**src/rtl/bn_res_ctrl.sv**
```systemverilog
// -----------------------------------------------------------------------------
// bn_res_ctrl
// Frame sequencer for the BN + residual datapath. After a start pulse it asks
// the parameter loader for bn_a/bn_b. It then admits FM_WIDTH*FM_HEIGHT
// partial-sum pixels under credit flow control toward the RPReLU input FIFO,
// and issues the matching residual-buffer reads. When every datapath output
// has been counted it pulses frame_done. No pixel data passes through here.
//
// Ports
//   clk, rstn          : clock; synchronous active-high reset
//   start, res_en      : frame start pulse (IDLE only); residual enable sampled on start
//   param_load_req/done: one-cycle request to the BN parameter loader / its completion pulse
//   psum_valid/ready   : partial-sum handshake
//   bn_data_in_valid   : datapath input strobe (= psum_valid & psum_ready)
//   bn_data_out_valid  : datapath output strobe, counted toward frame end
//   res_rd_en/addr     : residual buffer read (one-cycle read latency)
//   res_zero           : forces the datapath residual operand to zero
//   credit_return      : downstream FIFO released one slot
//   busy, frame_done   : FSM not idle; one-cycle end-of-frame pulse
//   credit_err         : sticky protocol error, cleared by reset or start
// -----------------------------------------------------------------------------
module bn_res_ctrl #(
   parameter int unsigned FM_WIDTH   = 32,
   parameter int unsigned FM_HEIGHT  = 32,
   parameter int unsigned ADDR_WIDTH = 10,
   parameter int unsigned CREDIT_MAX = 4,
   parameter int unsigned CNT_WIDTH  = 11
) (
   input  logic                  clk,
   input  logic                  rstn,
   input  logic                  start,
   input  logic                  res_en,
   output logic                  param_load_req,
   input  logic                  param_load_done,
   input  logic                  psum_valid,
   output logic                  psum_ready,
   output logic                  bn_data_in_valid,
   input  logic                  bn_data_out_valid,
   output logic                  res_rd_en,
   output logic [ADDR_WIDTH-1:0] res_rd_addr,
   output logic                  res_zero,
   input  logic                  credit_return,
   output logic                  busy,
   output logic                  frame_done,
   output logic                  credit_err
);

   localparam int unsigned          TOTAL_INT = FM_WIDTH * FM_HEIGHT;
   localparam logic [CNT_WIDTH-1:0] TOTAL     = CNT_WIDTH'(TOTAL_INT);
   localparam logic [CNT_WIDTH-1:0] COL_LAST  = CNT_WIDTH'(FM_WIDTH - 1);
   localparam int unsigned          CRW       = $clog2(CREDIT_MAX + 1);
   localparam logic [CRW-1:0]       CRED_FULL = CRW'(CREDIT_MAX);

   typedef enum logic [2:0] {
      S_IDLE  = 3'd0,
      S_LOAD  = 3'd1,
      S_RUN   = 3'd2,
      S_DRAIN = 3'd3,
      S_DONE  = 3'd4
   } state_t;

   state_t               state_q,   state_d;
   logic [CNT_WIDTH-1:0] in_cnt_q,  in_cnt_d;
   logic [CNT_WIDTH-1:0] out_cnt_q, out_cnt_d;
   logic [CNT_WIDTH-1:0] row_q,     row_d;
   logic [CNT_WIDTH-1:0] col_q,     col_d;
   logic [CRW-1:0]       credit_q,  credit_d;
   logic                 res_en_q,  res_en_d;
   logic                 err_q,     err_d;
   logic                 req_q,     req_d;
   logic                 done_q,    done_d;

   logic                 fire_s;
   logic                 out_err_s;
   logic                 cred_err_s;

   // Handshake and control outputs decoded from state and counters
   always_comb begin
      psum_ready       = (state_q == S_RUN) && (credit_q != '0) && (in_cnt_q < TOTAL);
      fire_s           = psum_valid & psum_ready;
      bn_data_in_valid = fire_s;
      res_rd_en        = fire_s & res_en_q;
      // Address from the pre-increment row/col so the residual arrives with the product register
      res_rd_addr      = ADDR_WIDTH'((32'(row_q) * 32'(FM_WIDTH)) + 32'(col_q));
      busy             = (state_q != S_IDLE);
      res_zero         = (state_q != S_IDLE) & ~res_en_q;
      param_load_req   = req_q;
      frame_done       = done_q;
      credit_err       = err_q;
   end

   // Next-state logic: FSM, pixel counters, credit counter and error flag
   always_comb begin
      state_d    = state_q;
      in_cnt_d   = in_cnt_q;
      out_cnt_d  = out_cnt_q;
      row_d      = row_q;
      col_d      = col_q;
      credit_d   = credit_q;
      res_en_d   = res_en_q;
      err_d      = err_q;
      req_d      = 1'b0;
      done_d     = 1'b0;
      out_err_s  = 1'b0;
      cred_err_s = 1'b0;

      // Outputs are counted before the FSM so DRAIN can leave on the cycle the last one appears
      if (bn_data_out_valid) begin
         if ((state_q != S_IDLE) && (out_cnt_q != TOTAL)) begin
            out_cnt_d = out_cnt_q + CNT_WIDTH'(1);
         end else begin
            out_err_s = 1'b1;
         end
      end else begin
         out_err_s = 1'b0;
      end

      case (state_q)
         S_IDLE: begin
            if (start) begin
               state_d   = S_LOAD;
               res_en_d  = res_en;
               err_d     = 1'b0;
               req_d     = 1'b1;
               in_cnt_d  = '0;
               out_cnt_d = '0;
               row_d     = '0;
               col_d     = '0;
            end else begin
               state_d = S_IDLE;
            end
         end
         S_LOAD: begin
            if (param_load_done) begin
               state_d = S_RUN;
            end else begin
               state_d = S_LOAD;
            end
         end
         S_RUN: begin
            if (fire_s) begin
               in_cnt_d = in_cnt_q + CNT_WIDTH'(1);
               if (col_q == COL_LAST) begin
                  col_d = '0;
                  row_d = row_q + CNT_WIDTH'(1);
               end else begin
                  col_d = col_q + CNT_WIDTH'(1);
               end
               if (in_cnt_d == TOTAL) begin
                  state_d = S_DRAIN;
               end else begin
                  state_d = S_RUN;
               end
            end else begin
               state_d = S_RUN;
            end
         end
         S_DRAIN: begin
            if (out_cnt_d == TOTAL) begin
               state_d = S_DONE;
               done_d  = 1'b1;
            end else begin
               state_d = S_DRAIN;
            end
         end
         S_DONE: begin
            state_d = S_IDLE;
         end
         default: begin
            state_d = S_IDLE;
         end
      endcase

      // A fire and a return in the same cycle cancel; a return into a full pool is dropped
      case ({fire_s, credit_return})
         2'b10: begin
            credit_d = credit_q - CRW'(1);
         end
         2'b01: begin
            if (credit_q == CRED_FULL) begin
               cred_err_s = 1'b1;
            end else begin
               credit_d = credit_q + CRW'(1);
            end
         end
         default: begin
            credit_d = credit_q;
         end
      endcase

      // Error events are applied after the start clear so a same-cycle event still sticks
      err_d = err_d | out_err_s | cred_err_s;
   end

   // State register with synchronous active-high reset
   always_ff @(posedge clk) begin
      if (rstn) begin
         state_q   <= S_IDLE;
         in_cnt_q  <= '0;
         out_cnt_q <= '0;
         row_q     <= '0;
         col_q     <= '0;
         credit_q  <= CRED_FULL;
         res_en_q  <= 1'b0;
         err_q     <= 1'b0;
         req_q     <= 1'b0;
         done_q    <= 1'b0;
      end else begin
         state_q   <= state_d;
         in_cnt_q  <= in_cnt_d;
         out_cnt_q <= out_cnt_d;
         row_q     <= row_d;
         col_q     <= col_d;
         credit_q  <= credit_d;
         res_en_q  <= res_en_d;
         err_q     <= err_d;
         req_q     <= req_d;
         done_q    <= done_d;
      end
   end

endmodule

```
**config.mk**
```make
export PLATFORM = ihp-sg13g2
export DESIGN_NAME = bn_res_ctrl
export DESIGN_NICKNAME = d
export VERILOG_FILES = /design/src/rtl/bn_res_ctrl.sv
export SDC_FILE = /design/constraint.sdc
export NUM_CORES = 1
export LEC_CHECK = 0
export ABC_AREA = 1
export BUFFER_PORTS_ARGS = -buffer_cell sg13g2_buf_2
export CAP_MARGIN = 20
export CORE_MARGIN = 20
export CORE_UTILIZATION = 50
export CTS_CLUSTER_DIAMETER = 200
export DETAILED_ROUTE_END_ITERATION = 10
export GPL_ROUTABILITY_DRIVEN = 0
export PLACE_DENSITY = 0.78
export SLEW_MARGIN = 20
export SYNTH_ARGS = -nofsm -noshare
export SYNTH_HDL_FRONTEND = slang
export SYNTH_SLANG_ARGS = --single-unit
export TNS_END_PERCENT = 30
```
**constraint.sdc**
```tcl
create_clock -name clk -period 1.8 [get_ports clk]
set_input_delay 0 -clock clk [delete_from_list [all_inputs] [get_ports clk]]
set_output_delay 0 -clock clk [all_outputs]
set_load 0.05 [all_outputs]
```
; ---- Yosys cells after proc, flatten, opt, wreduce, memory -nomap -nowiden
; Index checks and enable logic that the tools add are counted.
[totals]
rom_bits = 0
latchBits = 0
output_inout_bits = 18
ramBits = 0
n_memories = 0
wordCells = 83
inputBits = 8
ff_bits = 54
[classes]
bitwise_logic = 8
shifts = 0
muxes = 29
n_div = 0
eq_ne = 14
reduce_logical = 14
order_cmp = 1
n_addsub = 7
multipliers = 0
[op_table]
columns = cell, count
row1 = $mux 11, 10
row2 = $pmux 11 s2, 3
row3 = $add 11x1->11 const B, 4
row4 = $eq 11x11->1 const B, 2
row5 = $pmux 3 s4, 1
row6 = $eq 11x5->1 const B, 1
row7 = $lt 11x11->1 const B, 1
row8 = $ne 11x11->1 const B, 1
row9 = $add 10x10->10, 1
row10 = $mux 1, 10
row11 = $mux 3, 3
row12 = $eq 3x2->1 const B, 2
row13 = $ne 2x2->1 const B, 3
row14 = $pmux 3 s2, 1
row15 = $reduce_bool 3->1, 2
row16 = $reduce_and 2->1, 2
row17 = $reduce_and 4->1, 1
row18 = $reduce_bool 2->1, 2
row19 = $reduce_or 2->1, 2
row20 = $add 3x1->3 const B, 1
row21 = $and 1x1->1, 3
row22 = $eq 3x1->1 const B, 1
row23 = $eq 3x3->1 const B, 1
row24 = $logic_and 1x1->1, 3
row25 = 9 further kinds, 12

; ---- Depth between registers and ports, before layout
; Gate-level depths: netlist of run 1.
[depth]
depth_word = 7
mapped_depth = 16
mapped_depth_nobuf = 16

; ---- Worst setup path before layout of run 1
; No wires, ideal clock.
[synth_timing]
path_kind = register -> register
from = register state_q[1]
to = register col_q[10]
t_arrival_ns = 1.635
required_ns = 1.677
path_stages_with_launch = 15
path_slack_ns = 0.042
n_path_buf = 0
cell_sequence = dfrbpq_1 > inv_4 > nor3_2 > inv_2 > nor3_2 > nand2_2 > inv_4 > nor2_2 > nor3_2 > nand2_2 > inv_2 > nand3_1 > nor2_2 > o21ai_1 > a21oi_1
[synth_via]
elab_chain_len = 6
word_cells_on_any_way = 10
[synth_rtl]
columns = item, line
row1 = "start, declared", 62  ; state_t state_q, state_d;
row2 = "start signal, assigned", 209  ; state_q <= state_d;
row3 = $eq 3x2->1, 79  ; psum_ready = (state_q == S_RUN) && (credit_q != '0) && (in_cnt_q < TOTAL);
row4 = $logic_and 1x1->1 (2 in series), 79
row5 = via psum_ready, 36  ; output logic psum_ready,
row6 = $and 1x1->1, 80  ; fire_s = psum_valid & psum_ready;
row7 = via bn_data_in_valid, 37  ; output logic bn_data_in_valid,
row8 = $ne 2x2->1 (no line), --
row9 = $reduce_and 3->1 (no line), --
row10 = "end signal, assigned", 213  ; col_q <= col_d;
row11 = "end, declared", 66  ; logic [CNT_WIDTH-1:0] col_q, col_d;
; The timed path passes the listed nets, and every way through them passes these cells.
; A chain may end at the register's enable or synchronous reset.

; ---- Worst setup path after layout of run 1
[layout_timing]
from = register state_q[1]
to = register row_q[4]
[layout_via]
elab_chain_len = 6
word_cells_on_any_way = 11
[layout_rtl]
columns = item, line
row1 = $eq 3x2->1, "79, 118"
row2 = $logic_and 1x1->1 (2 in series), 79
row3 = $and 1x1->1, 80
row4 = $ne 2x2->1 (no line), --
row5 = $reduce_and 4->1 (no line), --
row6 = "end signal, assigned", 212  ; row_q <= row_d;
row7 = "end, declared", 65  ; logic [CNT_WIDTH-1:0] row_q, row_d;
; Parallel ways exist; a longest one is shown, timed or not.

==> summary.md, run 1 <==
| Metric | Value |
|---|---|
| Share of layout cells above drive strength 1 | `between 10% and 20%` |
| Largest net degree at the start of global routing | `9` |
| Fin crit share | `89.9%` |
| Compound-gate portion of the synthesized area | `approximately 8.2%` |
| Syn Area/Cell | `about 15 um2` |
| Area Growth Syn to Fin | `16.0%` |
| GRT Residual Overflow | `0` |
| Worst R2R End | `row_q[4]` |
| Critical Path Start Type | `register` |
| PortBufs | `25` |
| Seq/Total Area, Yosys | `50.8%` |
| Grt Metal4 use | `0%` |
| Syn. warnings | `1` |
| Max-cap viol count | `0` |
| Crit Path Class | `reg2reg` |
| # DRC | `0` |
| Power Dens Cells | `386 mW/mm2` |
| Post-DRT Antenna Nets | `0` |
| CTS tree | `built` |
| Post-synth cell types | `29` |
| Xor/xnor share of the synthesized area | `between 6 and 7%` |
| Reg2reg setup slack | `180 ps` |
| Synth area leaders | `dfrbpq_1 51%, nor2_1 6.4%, nor3_1 5.3%, nand2_1 5.2%, a21oi_1 5.1%` |
| Total GRT Usage | `under 10%` |
| Clock power frac | `between 10% and 20%` |
| CTS buffer count | `9` |
| CP Max Fanout | `8` |
| Fin crit period | `between 1500 and 2000 ps` |
| Max IR drop VDD | `approximately 6 mV` |
| Power Internal | `~1.7 mW` |
| Initial drt markers | `100` |
| Wire length per cell | `between 15 and 20 um` |
| Setup violators final | `0` |
| Drt total wl | `~7300 um` |
| #FFs+latches synth | `48` |
| Fmax | `around 0.62 GHz` |
| Worst Hold End | `state_q[1]` |
| Sequential share of power | `a little under three quarters` |
| Min-Delay Path Depth | `3` |
| DRT Pass-1 Iters | `4` |
| Post-synthesis mux area share | `0%` |
| Final net count | `401` |
| Worst-case reg-to-reg path depth | `16` |
| Simple-gate share of the synthesized area | `between 20 and 30%` |
| Num rows | `24` |
| Post-DP HPWL | `between 5000 and 6000 um` |
| Root Buffer | `buf_4` |
| DR vias | `2032` |
| Worst-path clk slew | `50 ps` |
| Initial core utilization | `a little over half` |
| Area fraction of the dominant cell type after synthesis | `between 50 and 60%` |
| Clock skew | `between 5 and 6 ps` |
| Post-DP Area | `between 0.005 and 0.006 mm2` |
| H-tree depth | `3` |
| Design area | `roughly 0.0054 mm2` |
| Min-delay src | `param_load_done` |
| Leakage | `roughly 230 nW` |
| Ant. Diodes | `0` |
| Sink Count | `between 40 and 50` |
| Clock buffer depth | `2` |
| CORE AREA | `about 0.0087 mm2` |
| Die X | `136 um` |
| First-pass GRT wire length | `~12000 um` |
| Cell area after synthesis | `approximately 0.0046 mm2` |
| Die height | `136 um` |
| Worst setup EP type | `register` |
| Fin. Hold Viols | `0` |
| Worst slew margin | `between 90 and 100%` |
| Metal3 GRT Util | `under 10%` |
| Combinational power share | `under 10%` |
| Setup TNS | `0 ps` |
| Number of global-route vias before repair | `2103` |
| Vias per std cell | `between 5 and 6` |
| Psw | `358 uW` |
| Tapcells | `0` |
| Critical Path RT | `1890 ps` |
| Post-synth top cells | `48 x dfrbpq_1, 41 x nor2_1, 36 x inv_1` |
| Most used DFF post-synth | `dfrbpq_1` |
| Initial antenna violation count | `0` |
| Crit path DAT | `~1700 ps` |
| Status | `finished, final reports clean` |
| Tightest Hold Check Type | `in2reg` |
| Die Area | `0.0185 mm2` |
| Top-count cell post-synth | `dfrbpq_1` |
| Metal2 GRT Util | `between 10% and 20%` |
| Clk Latency, worst-skew pair | `roughly 230 ps` |
| Reg-to-reg startpoint | `state_q[1]` |
| Yosys top cell by area | `dfrbpq_1` |
| Worst-Margin Slew | `roughly 230 ps` |
| RSZ-0062 raised after global routing | `false` |
| Max-fanout violation count | `0` |
| Mapped Cells | `approximately 310` |
| Fill count | `around 470` |
| Net Sw Frac | `17.3%` |
| Io pins | `26` |
| Most used routing layer in global routing | `Metal2` |
| Combinational family with the most area after synthesis | `simple AND/OR/NAND/NOR gates` |
| Max-slew violations | `0` |
[power groups by stage]
stage / combinational, mW / sequential (mW) / clock (mW)
floorplan: 0.124 / 1.51 / 0
global placement: 0.171 / 1.50 / 0
detailed placement: 0.175 / 1.50 / 0
CTS: 0.181 / 1.48 / 0.424
global route: 0.203 / 1.48 / 0.462
finish: 0.182 / 1.48 / 0.405
[cell type report]
class | instances | area [um2] | share of cell area [%]
Multi-Input combinational cell | 209 | 1960 | 36.5
Clock buffer | 9 | 131 | 2.43
Sequential cell | 48 | 2350 | 43.8
Tie cell | 48 | 348 | 6.49
Inverter | 41 | 243 | 4.53
Timing Repair Buffer | 36 | 334 | 6.22
[routing by layer]
metal   vias to the layer above  wire length (um)
Metal5                        -                 0
Metal2                      847              4160
Metal1                     1147                 -
Metal3                       38              2920
Metal4                        0               199
[per-stage QoR]
step | std cells | power [mW] | setup WS [ps] | hold slack (ps) | util, %
finish | 391 | 2.07 | 182 | 16.5 | 61.6
CTS | 389 | 2.09 | 98.5 | 6.05 | 61.4
detailed placement | 377 | 1.68 | 129 | 181 | 59.3
global placement | 377 | 1.67 | 176 | 170 | 59.3
floorplan | 355 | 1.63 | 42.1 | 99.4 | -
global route | 391 | 2.15 | 14.4 | 13.5 | 61.6
[state kept, by name (all words and copies together), names as in the netlist]
| signal | flops |
|---|---|
| credit_err | 1 |
| row_q | 5 |
| col_q | 11 |
| param_load_req | 1 |
| frame_done | 1 |
| out_cnt_q | 11 |
| credit_q | 3 |
| state_q | 3 |
| in_cnt_q | 11 |
| res_en_q | 1 |
[repair_timing]
item,CTS,global route
hold endpoints to repair,4,0
gates resized for setup,0,1
setup buffers,0,2
endpoints found under the setup margin,0,4
hold buffers,3,0
[worst max-delay path: stages, from the launching register on]
cell and delay, ps:
dfrbpq_1 240, inv_4 40, nor3_2 130, inv_2 60, nor3_2 130, nand2_2 110
inv_4 50, nor2_2 90, inv_4 70, nand2_2 90, nor2b_2 70, nand2_1 50
inv_1 70, nand2_2 60, nor2_2 80, nor2_1 50, nor3_1 90
[worst max-delay path by stage]
stage	start	endpoint	slack [ps]	depth (start not counted)
floorplan	state_q[1]	col_q[10]	40	14
global placement	state_q[1]	row_q[4]	180	16
detailed placement	state_q[1]	col_q[10]	130	14
CTS	state_q[1]	row_q[4]	100	16
global route	col_q[0]	row_q[4]	10	14
finish	state_q[1]	row_q[4]	180	16
[kinds of logic after synthesis]
logic type                after synthesis
and+or+nand+nor                       148
other                                   1
buffers and inverters                  50
DFF                                    48
AOI/OAI and AO/OA                      41
xor gates and xnor gates               20
[cell usage in the layout, fill, tap and decap left out, types with 5 or more instances in the layout]
cell type	n
dfrbpq_1	48
tiehi	48
nor2_1	41
inv_1	36
nand2_1	33
a21oi_1	26
nor3_1	26
buf_2	25
xnor2_1	13
o21ai_1	12
nand3_1	9
buf_4	9
and2_1	8
buf_1	8
xor2_1	7
nor2b_1	7
nor3_2	5
(Power assumes the default switching activity.)
==> run 2: changes to the inputs <==
--- a/config.mk
+++ b/config.mk
@@ -9,4 +9,5 @@
 export BUFFER_PORTS_ARGS = -buffer_cell sg13g2_buf_2
 export CAP_MARGIN = 20
+export CORE_ASPECT_RATIO = 0.6
 export CORE_MARGIN = 20
 export CORE_UTILIZATION = 50
@@ -14,5 +15,5 @@
 export DETAILED_ROUTE_END_ITERATION = 10
 export GPL_ROUTABILITY_DRIVEN = 0
-export PLACE_DENSITY = 0.78
+export PLACE_DENSITY = 0.81
 export SLEW_MARGIN = 20
 export SYNTH_ARGS = -nofsm -noshare
==> constraint.sdc (replaced) <==
create_clock -name clk -period 1.3 [get_ports clk]
set_input_delay 0 -clock clk [delete_from_list [all_inputs] [get_ports clk]]
set_output_delay 0 -clock clk [all_outputs]
set_load 0.01 [all_outputs]
==> run 2 against run 1 <==
The flow now finishes with violations (negative setup slack). Die area grew 1.4%. Clock power grew 62%. Global-route usage grew 2.2 points. Non-clock buffer count grew 101. Design area grew 23%. Clock-buffer cell count grew 6. Combinational power grew 92%. Sequential share of layout area shrank 7.9 points. Sequential cell count is the same. Clock skew grew 3.1 ps. Fmax shrank 2.0%. Critical endpoint is now in_cnt_q[3].
==> summary.md, run 2 (synthesis results as in run 1) <==
| Metric | Value |
|---|---|
| Status | `complete, but fails checks` |
| Failing checks | `negative setup slack` |
| Design area | `around 0.0066 mm2` |
| Critical Path RT | `~1400 ps` |
| Total GRT Usage | `between 8 and 9%` |
| Cell family with most CP delay | `simple AND/OR/NAND/NOR gates` |
| GRT Residual Overflow | `0` |
| Worst path cell trace | `nor3_1 > buf_2 > nand2_1 > inv_1 > nor2_2 > buf_2 > inv_4 > buf_1 > buf_1 > and3_1 > and2_1 > nor2_1 > nor3_1` |
| Worst hold slack | `~37 ps` |
| Share of layout cells above drive strength 1 | `27.9%` |
| Psw | `about 570 uW` |
| Setup violators final | `37` |
| Sequential share of power | `around two thirds` |
| Critical Path Start Type | `register` |
| RSZ-0062 raised after global routing | `true` |
| Clock buffer depth | `2` |
| Clk Latency, worst-skew pair | `between 200 and 250 ps` |
| Worst-case reg-to-reg path depth | `13` |
| Commonest non-fill, non-tap cell in the layout | `buf_1` |
| Clock power frac | `a little over a fifth` |
| Sink Count | `between 40 and 50` |
| # DRC | `0` |
| Fin. Hold Viols | `0` |
| Post-DRT Antenna Nets | `0` |
| PortBufs | `25` |
| Fill count | `between 300 and 400` |
| Final net count | `roughly 500` |
| Worst setup EP type | `register` |
| CP Max Fanout | `3` |
| Post-DP HPWL | `between 7000 and 8000 um` |
| Root Buffer | `buf_4` |
| Max IR drop VDD | `~11 mV` |
| Wire length per cell | `~25 um` |
| Buf+Inv Stages, Crit Path | `6` |
| Number of global-route vias before repair | `2696` |
| Io pins | `26` |
| Die height | `114 um` |
| Fmax | `~0.61 GHz` |
| Clock skew | `slightly above 8 ps` |
| Fin crit period | `between 1500 and 2000 ps` |
| Initial core utilization | `about 55%` |
| CTS buffer count | `9` |
| Slowest-stage cell, CP | `dfrbpq_2` |
| Largest registers | `col_q x11, in_cnt_q x11, out_cnt_q x11` |
| Critical Path Stages | `13` |
| H-tree depth | `3` |
| Leakage | `between 150 and 200 nW` |
| Largest net degree at the start of global routing | `9` |
| Max-slew violations | `0` |
| Die Area | `roughly 0.019 mm2` |
| Drt total wl | `12500 um` |
| DR vias | `2872` |
| Worst-Margin Slew | `~200 ps` |
| Initial drt markers | `between 200 and 250` |
| Worst slew margin | `~92%` |
| First-pass GRT wire length | `approximately 17000 um` |
| Ant. Diodes | `0` |
| Max-cap viol count | `0` |
| Worst-path clk slew | `about 50 ps` |
| Power Dens Cells | `roughly 460 mW/mm2` |
| Die X | `about 160 um` |
| Tapcells | `0` |
| Largest stage delay, worst path | `210 ps` |
| Vias per std cell | `approximately 5.8` |
| Crit path DAT | `~1700 ps` |
| Power Internal | `around 2.5 mW` |
| Tightest Hold Check Type | `in2reg` |
| Total chip power | `roughly 3.1 mW` |
| Final worst slack | `-351 ps` |
| Combinational power share | `a little under an eighth` |
| Net Sw Frac | `18.6%` |
| DRT Pass-1 Iters | `4` |
| CORE AREA | `about 0.0084 mm2` |
| Num rows | `18` |
| Worst slack, placed | `-211 ps` |
| Min-Delay Path Depth | `3` |
| Post-DP Area | `0.00573 mm2` |
| Fin crit share | `127%` |
| Max-fanout violation count | `0` |
| CTS tree | `built` |
| Initial antenna violation count | `0` |
| Area Growth Syn to Fin | `42.2%` |
| Most frequent cells in the layout | `89 x buf_1, 48 x tiehi, 42 x dfrbpq_1` |
| Crit Path Class | `reg2reg` |
-- run 2: cell types whose count changed in the layout (fill, tap and decap cells not counted), moves of 8 or more --
cell	delta
buf_1	+81
buf_2	+16
buf_8	+8
nand2_1	-14
nand2_2	+14
nor2_1	-15
nor2_2	+15
nor3_1	-12
nor3_2	+12
-- run 2: area by class of cell --
| cell class | count | area [um2] | area share, % |
|---|---|---|---|
| timing repair buffer | 137 | 1240 | 18.9 |
| inverter | 41 | 254 | 3.86 |
| sequential | 48 | 2360 | 35.9 |
| tie | 48 | 348 | 5.30 |
| clock buffer | 15 | 174 | 2.65 |
| multi-input combinational | 209 | 2190 | 33.4 |
-- run 2: per-stage QoR --
step / cells / util (%) / TNS (ps)
finish: 498 / 78.0 / -5440
global route: 498 / 78.0 / -9380
CTS: 495 / 74.5 / -2050
detailed placement: 454 / 68.0 / -2890
global placement: 454 / 68.0 / -1380
floorplan: 355 / - / -467
-- run 2: power groups by stage --
stage	logic, mW	registers, mW	clock network (mW)
6_report	0.350	2.05	0.656
2_1_floorplan	0.149	2.08	0
5_1_grt	0.382	2.05	0.706
3_5_place_dp	0.259	2.07	0
4_1_cts	0.294	2.05	0.645
3_3_place_gp	0.251	2.07	0
-- run 2: worst paths after layout --
| check | startpoint | endpoint | slack (ps) |
|---|---|---|---|
| hold reg to reg | col_q[2] | col_q[2] | 310 |
| setup / recovery | state_q[2] | in_cnt_q[3] | -350 |
| setup reg to reg | state_q[2] | in_cnt_q[3] | -350 |
| hold / removal | bn_data_out_valid | credit_err | 40 |
-- run 2: routing by layer --
layer / GRT usage, % / routed length, um / vias to the layer above
Metal1: - / - / 1361
Metal4: 1.11 / 1520 / 6
Metal2: 19.5 / 5930 / 1293
Metal3: 12.5 / 4930 / 212
Metal5: 0 / 85 / -
-- run 2: repair_timing --
item | in CTS | in global routing
hold buffers | 4 | 0
gates resized for setup | 31 | 65
setup endpoints to repair | 31 | 51
setup buffers | 22 | 11
endpoints found under the hold margin | 5 | 0
pin swaps | 11 | 16
-- run 2: worst min-delay path: stages --
cell and delay [ps]:
buf_2 80, a22oi_1 90, a21oi_1 70
